## src/rtl/maze_pkg.sv

```systemverilog
// rtl/maze_pkg.sv - shared maze move encoding, coordinate width and path player state type
package maze_pkg;

  localparam int MOVE_W      = 2;
  localparam int COORD_W_DEF = 4;

  // Move words as pushed by the solver and popped by the player
  typedef enum logic [MOVE_W-1:0] {
    DIR_RIGHT = 2'b00,
    DIR_DOWN  = 2'b01,
    DIR_LEFT  = 2'b10,
    DIR_UP    = 2'b11
  } dir_e;

  typedef enum logic [2:0] {
    IDLE,
    REQ,
    CAPT,
    PRES,
    FIN
  } player_state_e;

endpackage

```

## src/rtl/coord_step.sv

```systemverilog
// rtl/coord_step.sv - applies one move to a (row, col) position with bounds detection
module coord_step
  import maze_pkg::*;
#(
  parameter int COORD_W = COORD_W_DEF
) (
  input  logic [COORD_W-1:0] row,
  input  logic [COORD_W-1:0] col,
  input  dir_e               move,
  output logic [COORD_W-1:0] next_row,
  output logic [COORD_W-1:0] next_col,
  output logic               oob
);

  localparam logic [COORD_W-1:0] MAX_C = '1;
  localparam logic [COORD_W-1:0] ONE_C = {{(COORD_W-1){1'b0}}, 1'b1};

  // Step one cell; a move off the grid keeps the coordinate and flags oob
  always_comb begin
    next_row = row;
    next_col = col;
    oob      = 1'b0;
    case (move)
      DIR_RIGHT: if (col == MAX_C) oob = 1'b1; else next_col = col + ONE_C;
      DIR_DOWN:  if (row == MAX_C) oob = 1'b1; else next_row = row + ONE_C;
      DIR_LEFT:  if (col == '0)    oob = 1'b1; else next_col = col - ONE_C;
      DIR_UP:    if (row == '0)    oob = 1'b1; else next_row = row - ONE_C;
      default:   oob = 1'b0;
    endcase
  end

endmodule

```

## src/rtl/path_player.sv

```systemverilog
// rtl/path_player.sv - replays the solved move stack as a handshaked coordinate stream
module path_player
  import maze_pkg::*;
#(
  parameter int WIDTH   = MOVE_W,
  parameter int COORD_W = COORD_W_DEF
) (
  input  logic               clk,
  input  logic               rst,
  input  logic               start,
  output logic               read,
  input  logic [WIDTH-1:0]   pout,
  input  logic               is_empty,
  input  logic               all_read,
  output logic               pos_valid,
  input  logic               pos_ready,
  output logic [COORD_W-1:0] row,
  output logic [COORD_W-1:0] col,
  output logic               busy,
  output logic               done,
  output logic               err
);

  player_state_e      state;
  logic               last_q;
  dir_e               move;
  logic [COORD_W-1:0] step_row;
  logic [COORD_W-1:0] step_col;
  logic               step_oob;

  assign move = dir_e'(pout[MOVE_W-1:0]);

  coord_step #(.COORD_W(COORD_W)) u_step (
    .row      (row),
    .col      (col),
    .move     (move),
    .next_row (step_row),
    .next_col (step_col),
    .oob      (step_oob)
  );

  // Replay FSM: one read, one capture and one presentation per stored move
  always_ff @(posedge clk or negedge rst) begin
    if (!rst) begin
      state     <= IDLE;
      read      <= 1'b0;
      pos_valid <= 1'b0;
      busy      <= 1'b0;
      done      <= 1'b0;
      err       <= 1'b0;
      row       <= '0;
      col       <= '0;
      last_q    <= 1'b0;
    end else begin
      read <= 1'b0;
      done <= 1'b0;
      case (state)
        IDLE: begin
          pos_valid <= 1'b0;
          busy      <= 1'b0;
          if (start) begin
            row  <= '0;
            col  <= '0;
            err  <= 1'b0;
            busy <= 1'b1;
            if (is_empty) begin
              state <= FIN;
            end else begin
              state <= REQ;
              read  <= 1'b1;
            end
          end
        end
        REQ: begin
          state <= CAPT;
        end
        CAPT: begin
          row       <= step_row;
          col       <= step_col;
          last_q    <= all_read;
          pos_valid <= 1'b1;
          if (step_oob) err <= 1'b1;
          state     <= PRES;
        end
        PRES: begin
          if (pos_ready) begin
            pos_valid <= 1'b0;
            if (last_q) begin
              state <= FIN;
            end else begin
              state <= REQ;
              read  <= 1'b1;
            end
          end
        end
        FIN: begin
          done  <= 1'b1;
          busy  <= 1'b0;
          state <= IDLE;
        end
        default: begin
          state <= IDLE;
        end
      endcase
    end
  end

endmodule

```

## config.mk

```make
export PLATFORM = ihp-sg13g2
export DESIGN_NAME = path_player
export DESIGN_NICKNAME = d
export VERILOG_FILES = /design/src/rtl/maze_pkg.sv /design/src/rtl/coord_step.sv /design/src/rtl/path_player.sv
export SDC_FILE = /design/constraint.sdc
export NUM_CORES = 1
export LEC_CHECK = 0
export ABC_AREA = 0
export BUFFER_PORTS_ARGS = -buffer_cell sg13g2_buf_2
export CAP_MARGIN = 5
export CORE_AREA = 20 20 83 86
export DETAILED_ROUTE_END_ITERATION = 16
export DIE_AREA = 0 0 103 106
export MAX_ROUTING_LAYER = Metal4
export PLACE_DENSITY = 0.67
export SYNTH_ARGS = -nofsm -noshare
export SYNTH_HDL_FRONTEND = slang
export SYNTH_SLANG_ARGS = --single-unit
```

## constraint.sdc

```tcl
create_clock -name clk -period 2.7 [get_ports clk]
set_input_delay 0.27 -clock clk [delete_from_list [all_inputs] [get_ports clk]]
set_output_delay 0.27 -clock clk [all_outputs]
set_load 0.02 [all_outputs]
```

# Yosys cells after proc, flatten, opt, wreduce, memory -nomap -nowiden
# Index checks and enable logic that the tools add are counted.
# totals
ff_bits	17
latchBits	0
ramBits	0
rom_bits	0
in_bits	8
out_inout_bits	13
word_cells	75
mem_count	0
# op_classes
add_sub_neg	4
multipliers	0
div	0
magnitude_cmp	0
eq_ne	18
shifts	0
n_mux	32
n_bitwise	0
n_reduce_logical	12
# op_table
operator	count
one-hot mux 4 bit (2 select lines)	4
2-to-1 mux 4 bit	5
2-to-1 mux 1 bit	13
2-to-1 mux 3 bit	4
!= test 3 bit (second input constant)	4
one-hot mux 3 bit (4 select lines)	1
AND reduction 5 bit	2
adder 4 x 1 -> 4 bit (second input constant)	2
== test 4 bit (second input constant)	2
zero test 4 bit	2
subtractor 4 x 1 -> 4 bit (second input constant)	2
== test 3 x 2 -> 1 bit (second input constant)	2
!= test 2 bit (second input constant)	3
!= test 3 x 1 -> 1 bit (second input constant)	2
one-hot mux 1 bit (2 select lines)	3
== test 2 bit (second input constant)	2
one-hot mux 1 bit (4 select lines)	1
AND reduction 2 bit	2
nonzero test 2 bit	2
== test 3 x 1 -> 1 bit (second input constant)	1
== test 3 bit (second input constant)	1
zero test 3 bit	1
one-hot mux 1 bit (3 select lines)	1
AND reduction 3 bit	1
3 further kinds	3

# Depth between registers and ports, before layout
# Gate-level depths: netlist (run 1).
# logic_depth
word_depth	5
mapped_depth	6
ltp_nobuf	5

# Hierarchy
# Synthesis (run 1) repeated with hierarchy kept, for this count alone.
# unflattened
hier_cells	152
area_unflattened_um2	2133.6
# by_module_without_submodules
module	n_inst	cells_per_inst	area_per_inst_um2	seq_area_each_um2
path_player	1	74	1360.8	832.8
coord_step	1	78	772.8	0.0

# Least setup slack after synthesis (run 1)
# OpenSTA, ideal clock, no wires.
# synth_timing
path_kind	reg-to-reg
from	reg col[0]
to	reg col[2]
setup_ns	0.121
arrival_time_ns	1.042
t_required_ns	2.579
slack_ns	1.537
stages_incl_launch_ff	6
path_buffers	0
period_less_slack_ns	1.163
cell_sequence	dfrbpq_1 nor3_1 a221oi_1 a21oi_1 and2_1 or3_1
# synth_via
elab_chain_len	4
elab_cells_between_ends	11
cone_classes	add/sub (2); eq/ne (3); mux (4); reduce/logical (2)
# synth_rtl
element	line_no	source
from (decl)	path_player.sv:18	output logic [COORD_W-1:0] col,
from (signal assigned)	path_player.sv:79	col <= step_col;
subtractor 4 x 1 -> 4 bit / adder 4 x 1 -> 4 bit (equally long branches)	coord_step.sv:26, coord_step.sv:24	
2-to-1 mux 4 bit (on tied branches)	coord_step.sv:26, coord_step.sv:24	
one-hot mux 4 bit (2 select lines)	coord_step.sv:23	case (move)
one-hot mux 4 bit (2 select lines)	path_player.sv:57	case (state)
# Parallel ways exist; a longest one is shown, timed or not. The select of a mux whose other input is x is not followed.
# A chain may end at the register's enable or synchronous reset.

# Worst setup path after layout (run 1)
# layout_timing
from	reg col[1]
to	reg col[2]
# Same word-level chain as after synthesis.

==> results of run 1 <==
==> final timing paths <==
path / to / slack [ns] / depth (start not counted)
hold / removal: row[2] / 0.25 / 1
setup reg to reg: col[2] / 1.44 / 5
max in group asynchronous: err / 2.15 / 2
min in group clk: state[2] / 0.26 / 3
hold reg to reg: busy / 0.30 / 2
setup / recovery: col[2] / 1.44 / 5
==> synthesized netlist by cell type (all sizes together) <==
| master | count |
|---|---|
| nor2 | 7 |
| nand3 | 5 |
| inv | 9 |
| xnor2 | 3 |
| nand2 | 11 |
| a21o | 1 |
| or2 | 3 |
| a21oi | 5 |
| or3 | 1 |
| nand2b | 1 |
| nor3 | 7 |
| nor2b | 5 |
| buf | 2 |
| a22oi | 5 |
| and3 | 2 |
| and2 | 4 |
| dfrbpq | 17 |
| and4 | 1 |
| xor2 | 2 |
| nor4 | 1 |
| a221oi | 2 |
| mux2 | 6 |
| o21ai | 8 |
==> metrics by stage <==
stage	utilization	instance area, sq um
2_1_floorplan	-	1720
3_3_place_gp	0.507	1910
3_5_place_dp	0.507	1910
4_1_cts	0.524	1980
5_1_grt	0.524	1980
6_report	0.524	1980
==> metal layers <==
metal,global-route usage,share of wire,routed length (um),vias to the layer above
Metal3,0.0668,0.42,1370,15
Metal1,-,-,-,447
Metal2,0.127,0.56,1860,390
Metal5,-,0,0,-
Metal4,0,0.020,67,0
==> layout make-up <==
cell class,count,area share
sequential,17,0.421
multi-input combinational,80,0.416
timing repair buffer,24,0.107
clock buffer,5,0.0230
inverter,9,0.0248
clock inverter,3,0.00826
==> critical path, cell delays in order (launching register included) <==
cell,delay (ns)
dfrbpq_1,0.27
nor3_1,0.11
a221oi_1,0.35
a21oi_1,0.17
and2_1,0.12
or3_1,0.14
==> state kept, by name, indices dropped and copies added, names as in the netlist <==
signal,flops
busy,1
col,4
done,1
err,1
last_q,1
pos_valid,1
read,1
row,4
state,3
==> cells by family after synthesis <==
family                 Yosys count  synth area share
flip-flops                      17             0.485
XOR/XNOR                         5            0.0422
AO/OA/AOI/OAI                   21             0.125
multiplexers                     6            0.0644
buffers and inverters           11            0.0370
AND/OR/NAND/NOR                 48             0.247
==> where the power goes <==
part           switching, mW  internal (mW)
combinational          0.200          0.166
clock                 0.0610         0.0402
sequential            0.0753          0.485
==> results.ini, run 1 <==
[outcome]
status=completed

[global_route]
grt_overflow=0
antenna_found_initial=0
grt_max_degree=9
grt_pass1_vias=874
grt_first_pass_wirelength_mm=5.40
grtUsageTotal=0.0648

[setup_path]
critPathLaunch=col[1]
worstPathArrival_ns=1.35
cp.required_ns=2.79
critPathKind=flop to flop
r2r-start=col[1]
cp-start-kind=flop
critical_path_peak_fanout=7
critical_path.endpoint_type=flop

[timing]
setup_ws_ns=1.44
fin_skew_ns=0.0124
finalMaxSlewViolations=0
max_freq_mhz=794
fin_tns_setup_ns=0
fanout_violations=0
period_share=0.467
setup_viol=0
tightest_slew_ns=0.396
slew_headroom=0.842
rsz0062_at_grt=no
hold_viol_final=0
whs_ns=0.249
fin_crit_ns=1.26

[die]
design.die.area_sq_um=10900
fp.coreArea_sq_um=3770
die_w_um=103
initial_utilization=0.455
ios=21
rows=16
die_y_um=106
nWellTaps=0

[cts]
cts_made_buffers=5
clk_latency_ns=0.20
postCtsHoldBufs=0
cts_setup_buffers=0
cts_tree=done
cts_sinks=17
clk_pin_slew_ns=0.06
h-tree-depth=2
cts_buffer_depth=2
cts_root_buffer=buf_2
post_cts_resize_count=0

[route]
wl_per_cell_um=23.9
drt-total-wl_mm=3.30
drc=0
antenna_left=0
viasPerCell=6.17
drtIter0Drc=32
drt_pre_antenna_iters=4
num_vias=852

[place]
port_buffers=20
placed_cells=130
globalplace.congestion=0.608
dp_slack_ns=1.40
dpl.hpwl_mm=2.53

[synthesis]
synth.largest_area_cell=dfrbpq_1
avgSynthCellArea_sq_um=15.9
syn_nets=116
syn_inst=108
ys_seq_area_frac=0.485
yosys_warnings=1
synthDominantCellAreaShare=0.485
ys_top_cells_by_area=dfrbpq_1, mux2_1, nand2_1, o21ai_1, nor3_1
ys_types=25
syn_area_sq_um=1720
ys_seq_elements=17

[min_path]
hold_path.class=input port to asynchronous set/reset pin

[cells_and_area]
layout_common_cells=buf_2, dfrbpq_1, inv_1, nand2_1, o21ai_1
drive_above_1_share=0.196
fillers=232
register_area_sq_um=833
nNetsFinal=145
fin_cells=138
multi_input_area_sq_um=822
syn2layout_area_growth_pct=15.0
final_common_cell=buf_2
n_antenna_cell=0

[pwr]
p_leak_nw=120
peakVddDrop_v=0.00325
pwr_density_cell_nw_per_um2=520
power.total_mw=1.03

[run]
cap_violations=0

No activity file was read; power rests on OpenSTA's default activity.
==> run 2: changes to the inputs <==
--- a/config.mk
+++ b/config.mk
@@ -5,14 +5,14 @@
 export SDC_FILE = /design/constraint.sdc
 export NUM_CORES = 1
 export LEC_CHECK = 0
-export ABC_AREA = 0
+export ABC_AREA = 1
 export BUFFER_PORTS_ARGS = -buffer_cell sg13g2_buf_2
 export CAP_MARGIN = 5
 export CORE_AREA = 20 20 83 86
 export DETAILED_ROUTE_END_ITERATION = 16
 export DIE_AREA = 0 0 103 106
 export MAX_ROUTING_LAYER = Metal4
-export PLACE_DENSITY = 0.67
+export PLACE_DENSITY = 0.69
 export SYNTH_ARGS = -nofsm -noshare
 export SYNTH_HDL_FRONTEND = slang
 export SYNTH_SLANG_ARGS = --single-unit
==> constraint.sdc (replaced) <==
create_clock -name clk -period 1.2 [get_ports clk]
set_input_delay 0.12 -clock clk [delete_from_list [all_inputs] [get_ports clk]]
set_output_delay 0.12 -clock clk [all_outputs]
set_load 0.02 [all_outputs]
==> run 2 against run 1 <==
  * First-iteration DRC count increased by 9.4%
  * Power increased by 130%
  * Via count increased by 1.3%
  * Highest routed layer unchanged
  * Count of clock-buffer cells in the layout unchanged
  * Die area unchanged
==> results.ini, run 2 <==
[route]
wl_per_cell_um=19.6  ; was 23.9 um
viasPerCell=5.39  ; was 6.17
drt_pre_antenna_iters=4  ; unchanged
drc=0  ; unchanged
antenna_left=0  ; unchanged
wl_metal4_um=34  ; was 67 um
drt-total-wl_mm=3.13  ; was 3.30 mm
drtIter0Drc=35  ; was 32
num_vias=863  ; was 852
wl_metal2_mm=1.79  ; was 1.86 mm
dr_wl_metal3_mm=1.30  ; was 1.37 mm

[timing]
hold_viol_final=0  ; unchanged
max_freq_mhz=967  ; was 794 MHz
period_share=0.862  ; was 0.467
fanout_violations=0  ; unchanged
slew_headroom=0.925  ; was 0.842
finalMaxSlewViolations=0  ; unchanged
tightest_slew_ns=0.189  ; was 0.396 ns
setup_viol=0  ; unchanged
rsz0062_at_grt=no  ; unchanged
fin_crit_ns=1.03  ; was 1.26 ns
fin_skew_ns=0.00894  ; was 0.0124 ns
fin_tns_setup_ns=0  ; unchanged

[cts]
postCtsHoldBufs=0  ; unchanged
cts_sinks=17  ; unchanged
cts_root_buffer=buf_2  ; unchanged
cts_setup_buffers=0  ; unchanged
clk_pin_slew_ns=0.06  ; about the same
post_cts_resize_count=0  ; unchanged
clk_latency_ns=0.19  ; was 0.20 ns
cts_buffer_depth=2  ; unchanged
cts_tree=done  ; unchanged
h-tree-depth=2  ; unchanged
cts_made_buffers=5  ; unchanged

[synthesis]
synth_compound_area_frac=0.104  ; was 0.125
syn_inst=130  ; was 108
ys_seq_area_frac=0.460  ; was 0.485
synthDominantCellAreaShare=0.460  ; was 0.485
synth-simple-area-share=0.315  ; was 0.247
ys_types=19  ; was 25
synthFlopType=dfrbpq_1  ; unchanged
synth_comb_area_leader=simple AND/OR/NAND/NOR gates  ; unchanged
ys_top_cells_by_count=nand2_1, dfrbpq_1, inv_1  ; was dfrbpq_1, nand2_1, inv_1
syn_nets=138  ; was 116
syn_area_sq_um=1810  ; was 1720 sq um
avgSynthCellArea_sq_um=13.9  ; was 15.9 sq um
synth_mux_area_frac=0  ; was 0.0644
yosys.cell_count.top_type=nand2_1  ; was dfrbpq_1
ys_seq_elements=17  ; unchanged
synth.largest_area_cell=dfrbpq_1  ; unchanged
synth_xor_area_frac=0.0641  ; was 0.0422
yosys_warnings=1  ; unchanged
ys_top_cells_by_area=dfrbpq_1, nand2_1, nand3_1, xnor2_1, nor2_1  ; was dfrbpq_1, mux2_1, nand2_1, o21ai_1, nor3_1

[cells_and_area]
layout_common_cells=buf_2, nand2_1, inv_1, dfrbpq_1, nor2_1  ; was buf_2, dfrbpq_1, inv_1, nand2_1, o21ai_1
largestRegisters=col (4), row (4), state (3)  ; unchanged
drive_above_1_share=0.225  ; was 0.196
nNetsFinal=167  ; was 145
final_common_cell=buf_2  ; unchanged
syn2layout_area_growth_pct=14.2  ; was 15.0%
n_antenna_cell=0  ; unchanged

[setup_path]
rr_worst_depth=6  ; was 5
critical_path_peak_fanout=5  ; was 7
cp.required_ns=1.26  ; was 2.79 ns
regToRegEndpoint=col[3]  ; was col[2]
path_cells=inv_1 > nor3_1 > a22oi_1 > nand2_1 > nand2_2 > o21ai_1  ; was nor3_1 > a221oi_1 > a21oi_1 > and2_1 > or3_1
critPathKind=flop to flop  ; unchanged
r2r-start=col[0]  ; was col[1]
worst_path_max_delay_cell=dfrbpq_1  ; was a221oi_1
worst-r2r-setup-slack_ns=0.17  ; was 1.44 ns
cp-start-kind=flop  ; unchanged
critical_path.endpoint_type=flop  ; unchanged
critPathMaxStageDelay_ns=0.23  ; was 0.35 ns
worstPathArrival_ns=1.10  ; was 1.35 ns

[pwr]
peakVddDrop_v=0.00595  ; was 0.00325 V
switching_power_uw=821  ; was 336 uW
p_seq_frac=0.523  ; was 0.545
p_comb_frac=0.388  ; was 0.356
pwr_density_cell_nw_per_um2=1160  ; was 520 nW/um^2
power.total_mw=2.41  ; was 1.03 mW
clockPowerShare=0.089  ; was 0.099
intPower_mw=1.59  ; was 691 uW
switching_share=0.341  ; was 0.327
p_leak_nw=113  ; was 120 nW

[outcome]
status=completed  ; unchanged

[min_path]
hold_path.class=input port to flop  ; was input port to asynchronous set/reset pin
min-delay-start=all_read
hold_end=last_q
hold_depth=3

[die]
design.die.area_sq_um=10900  ; unchanged
die_w_um=103  ; unchanged
die_y_um=106  ; unchanged
fp.coreArea_sq_um=3770  ; unchanged
rows=16  ; unchanged
nWellTaps=0  ; unchanged
initial_utilization=0.480  ; was 0.455
ios=21  ; unchanged

[global_route]
grt_pass1_vias=864  ; was 874
antenna_found_initial=0  ; unchanged
grt_max_degree=9  ; unchanged
grt_first_pass_wirelength_mm=4.93  ; was 5.40 mm
grt_overflow=0  ; unchanged
grtUsageTotal=0.0586  ; was 0.0648

[place]
port_buffers=20  ; unchanged
dpl.hpwl_mm=2.55  ; was 2.53 mm
globalplace.congestion=0.601  ; was 0.608

[run]
cap_violations=0  ; unchanged

run 2: changes by cell type after synthesis, moves of 4 or more:
cell / previous run / this run
mux2_1: 5 / 0
xnor2_1: 3 / 7
nand3_1: 5 / 12
nand2_1: 10 / 22
and2_1: 4 / 0
nand2_2: 1 / 5
inv_1: 9 / 15
nor2_1: 7 / 13
run 2: worst max path at each step:
stage                       from      to  slack, ns  cells after the start
after global placement    col[0]  col[1]       0.20                      6
after global routing      col[0]  col[3]       0.07                      6
final                     col[0]  col[3]       0.17                      6
after CTS                 col[0]  col[3]       0.18                      6
after floorplan           col[0]  col[0]       0.30                      6
after detailed placement  col[0]  col[1]       0.19                      6
run 2: area by class of cell:
type | count | area [sq um]
fill | 230 | 1710
inverter | 18 | 103
sequential | 17 | 833
timing repair buffer | 22 | 196
multi-input combinational | 95 | 875
clock buffer | 5 | 45.4
clock inverter | 3 | 16.3
run 2: cell families after synthesis:
kind of cell              after synthesis
DFF                                    17
buffers and inverters                  18
and+or+nand+nor                        68
xor gates and xnor gates                8
AOI/OAI and AO/OA                      19
run 2: per-stage QoR:
stage / instance area, sq um / util / instances / hold slack, ns / setup WS [ns]
after floorplan: 1810 / - / 130 / 0.217 / 0.295
after CTS: 2070 / 0.548 / 160 / 0.0904 / 0.180
after global routing: 2070 / 0.548 / 160 / 0.0875 / 0.0698
final: 2070 / 0.548 / 160 / 0.0984 / 0.166
after global placement: 2010 / 0.532 / 152 / 0.284 / 0.198
after detailed placement: 2010 / 0.532 / 152 / 0.286 / 0.188
run 2: power groups by stage:
stage / clock [mW] / sequential (mW) / combinational [mW]
after global placement: 0 / 1.27 / 0.930
after floorplan: 0 / 1.34 / 0.584
after global routing: 0.243 / 1.28 / 1.04
after detailed placement: 0 / 1.27 / 0.943
final: 0.215 / 1.26 / 0.934
after CTS: 0.222 / 1.26 / 0.946
run 2: worst max-delay path, delay by kind of cell, from the launching register on:
family | cells | cell delay [ns]
AOI/OAI and AO/OA | 2 | 0.23
buffers and inverters | 1 | 0.09
DFF | 1 | 0.23
and+or+nand+nor | 3 | 0.36
run 2: metal layers:
| metal | track usage | vias to the layer above | share of wire |
|---|---|---|---|
| Metal1 | - | 491 | - |
| Metal2 | 0.111 | 364 | 0.57 |
| Metal3 | 0.0629 | 8 | 0.42 |
| Metal4 | 0 | 0 | 0.011 |
| Metal5 | - | - | 0 |
==> run 3: changes to the inputs <==
--- a/config.mk
+++ b/config.mk
@@ -5,14 +5,13 @@
 export SDC_FILE = /design/constraint.sdc
 export NUM_CORES = 1
 export LEC_CHECK = 0
-export ABC_AREA = 1
 export BUFFER_PORTS_ARGS = -buffer_cell sg13g2_buf_2
 export CAP_MARGIN = 5
 export CORE_AREA = 20 20 83 86
 export DETAILED_ROUTE_END_ITERATION = 16
 export DIE_AREA = 0 0 103 106
 export MAX_ROUTING_LAYER = Metal4
-export PLACE_DENSITY = 0.69
+export PLACE_DENSITY = 0.67
 export SYNTH_ARGS = -nofsm -noshare
 export SYNTH_HDL_FRONTEND = slang
 export SYNTH_SLANG_ARGS = --single-unit
==> run 3 against run 2 <==
  * Wire length is 5.4% higher
  * Hold slack better by 0.0043 ns
  * Final cell count fell by 11%
  * Critical path type unchanged
  * Power decreased by 3.1%
==> results.ini, run 3 (synthesis gave the netlist of run 1 again) <==
[global_route]
grt_first_pass_wirelength_mm=5.05  ; was 4.93 mm
grt_pass1_vias=816  ; was 864
antenna_found_initial=0  ; unchanged
grt_overflow=0  ; unchanged
grt_max_degree=9  ; unchanged
grtUsageTotal=0.0613  ; was 0.0586

[place]
port_buffers=20  ; unchanged
place_area_sq_um=1950  ; was 2010 sq um
placed_cells=135  ; was 152
dpl.hpwl_mm=2.52  ; was 2.55 mm
globalplace.congestion=0.606  ; was 0.601
dp_slack_ns=0.0559  ; was 0.188 ns

[timing]
slew_headroom=0.864  ; was 0.925
tightest_slew_ns=0.342  ; was 0.189 ns
max_freq_mhz=888  ; was 967 MHz
fanout_violations=0  ; unchanged
fin_crit_ns=1.13  ; was 1.03 ns
hold_viol_final=0  ; unchanged
fin_skew_ns=0.0127  ; was 0.00894 ns
setup_viol=0  ; unchanged
whs_ns=0.103  ; was 0.0984 ns
setup_ws_ns=0.0733  ; was 0.166 ns
finalMaxSlewViolations=0  ; unchanged
period_share=0.939  ; was 0.862
fin_tns_setup_ns=0  ; unchanged
rsz0062_at_grt=no  ; unchanged

[outcome]
status=completed  ; unchanged

[setup_path]
regToRegEndpoint=col[2]  ; was col[3]
critical_path.endpoint_type=flop  ; unchanged
critical_path_peak_fanout=7  ; was 5
rr_worst_depth=6  ; unchanged
critPathLaunch=col[2]  ; was col[0]
critPathKind=flop to flop  ; unchanged
r2r-start=col[2]  ; was col[0]
cp-start-kind=flop  ; unchanged
path_cells=and4_1 > a221oi_1 > buf_2 > o21ai_1 > nor3_1 > or3_1  ; was inv_1 > nor3_1 > a22oi_1 > nand2_1 > nand2_2 > o21ai_1
critPathMaxStageDelay_ns=0.23  ; about the same
worstPathArrival_ns=1.21  ; was 1.10 ns
cp.required_ns=1.29  ; was 1.26 ns
worst_path_max_delay_cell=dfrbpq_2  ; was dfrbpq_1
worst-r2r-setup-slack_ns=0.07  ; was 0.17 ns
critPathCapture=col[2]  ; was col[3]

[cells_and_area]
final_design_area_no_fill_sq_um=2020  ; was 2070 sq um
syn2layout_area_growth_pct=17.4  ; was 14.2%
n_antenna_cell=0  ; unchanged
final_common_cell=buf_2  ; unchanged
layout_common_cells=buf_2, dfrbpq_1, inv_1, nand2_1  ; was buf_2, nand2_1, inv_1, dfrbpq_1, nor2_1
fin_cells=143  ; was 160
drive_above_1_share=0.210  ; was 0.225
nNetsFinal=150  ; was 167
fin_util=0.535  ; was 0.548
largestRegisters=col (4), row (4), state (3)  ; unchanged

[min_path]
hold_path.class=input port to asynchronous set/reset pin  ; was input port to flop

[die]
nWellTaps=0  ; unchanged
fp.coreArea_sq_um=3770  ; unchanged
die_w_um=103  ; unchanged
design.die.area_sq_um=10900  ; unchanged
rows=16  ; unchanged
die_y_um=106  ; unchanged
initial_utilization=0.455  ; was 0.480
ios=21  ; unchanged

[cts]
cts_made_buffers=5  ; unchanged
cts_root_buffer=buf_2  ; unchanged
cts_setup_buffers=0  ; unchanged
postCtsHoldBufs=0  ; unchanged
h-tree-depth=2  ; unchanged
clk_pin_slew_ns=0.06  ; about the same
clk_latency_ns=0.19  ; about the same
cts_sinks=17  ; unchanged
cts_tree=done  ; unchanged
cts_buffer_depth=2  ; unchanged

[pwr]
p_comb_frac=0.371  ; was 0.388
pwr_density_cell_nw_per_um2=1160  ; about the same
switching_share=0.323  ; was 0.341
p_seq_frac=0.533  ; was 0.523
switching_power_uw=754  ; was 821 uW
p_leak_nw=119  ; was 113 nW
intPower_mw=1.58  ; was 1.59 mW
peakVddDrop_v=0.00626  ; was 0.00595 V
power.total_mw=2.33  ; was 2.41 mW
clockPowerShare=0.095  ; was 0.089

[route]
viasPerCell=6.12  ; was 5.39
antenna_left=0  ; unchanged
num_vias=875  ; was 863
drc=0  ; unchanged
drt-total-wl_mm=3.30  ; was 3.13 mm
wl_per_cell_um=23.1  ; was 19.6 um
drtIter0Drc=42  ; was 35
drt_pre_antenna_iters=4  ; unchanged

[run]
cap_violations=0  ; unchanged

[run 3: cell count changes in the layout (fill, tap and decap cells not counted), sizes merged, moves of 4 or more]
cell / previous run / this run
nor2: 16 / 7
xnor2: 7 / 3
mux2: 0 / 6
nand3: 12 / 5
buf: 27 / 34
nand2: 27 / 11
and2: 0 / 4
inv: 21 / 12
[run 3: area by class of cell]
class                           instances  area [sq um]
Multi-Input combinational cell         80           822
Clock buffer                            5          45.4
Timing Repair Buffer                   29           249
Fill cell                             220          1760
Sequential cell                        17           836
Inverter                                9          49.0
Clock inverter                          3          16.3
[run 3: per-layer routing]
metal | track usage | vias up | wire length (um)
Metal1 | - | 456 | -
Metal2 | 0.119 | 396 | 1800
Metal3 | 0.0625 | 23 | 1350
Metal4 | 0.00230 | 0 | 145
Metal5 | - | - | 0
[run 3: repair_timing]
action / in CTS / in global routing
setup endpoints to repair: 0 / 2
gates resized for setup: 0 / 3
hold endpoints to repair: 0 / 0
[run 3: power groups by stage]
stage / registers, mW / clock network [mW] / logic, mW
2_1_floorplan: 1.32 / 0 / 0.495
3_3_place_gp: 1.24 / 0 / 0.848
3_5_place_dp: 1.25 / 0 / 0.864
4_1_cts: 1.24 / 0.231 / 0.872
5_1_grt: 1.27 / 0.256 / 0.959
6_report: 1.24 / 0.223 / 0.866
[run 3: how the worst min path moves through the flow]
| stage | endpoint | startpoint | depth (start not counted) | slack, ns |
|---|---|---|---|---|
| final | row[2] | rst | 1 | 0.10 |
| after CTS | row[2] | rst | 1 | 0.09 |
| after floorplan | busy | rst | 0 | 0.22 |
| after global placement | row[2] | rst | 1 | 0.29 |
| after detailed placement | err | err | 2 | 0.29 |
| after global routing | row[2] | rst | 1 | 0.08 |
[run 3: worst max-delay path, delay by kind of cell, from the launching register on]
family                 cells  cell delay (ns)
AOI/OAI and AO/OA          2             0.29
buffers and inverters      1             0.15
DFF                        1             0.23
and+or+nand+nor            3             0.35
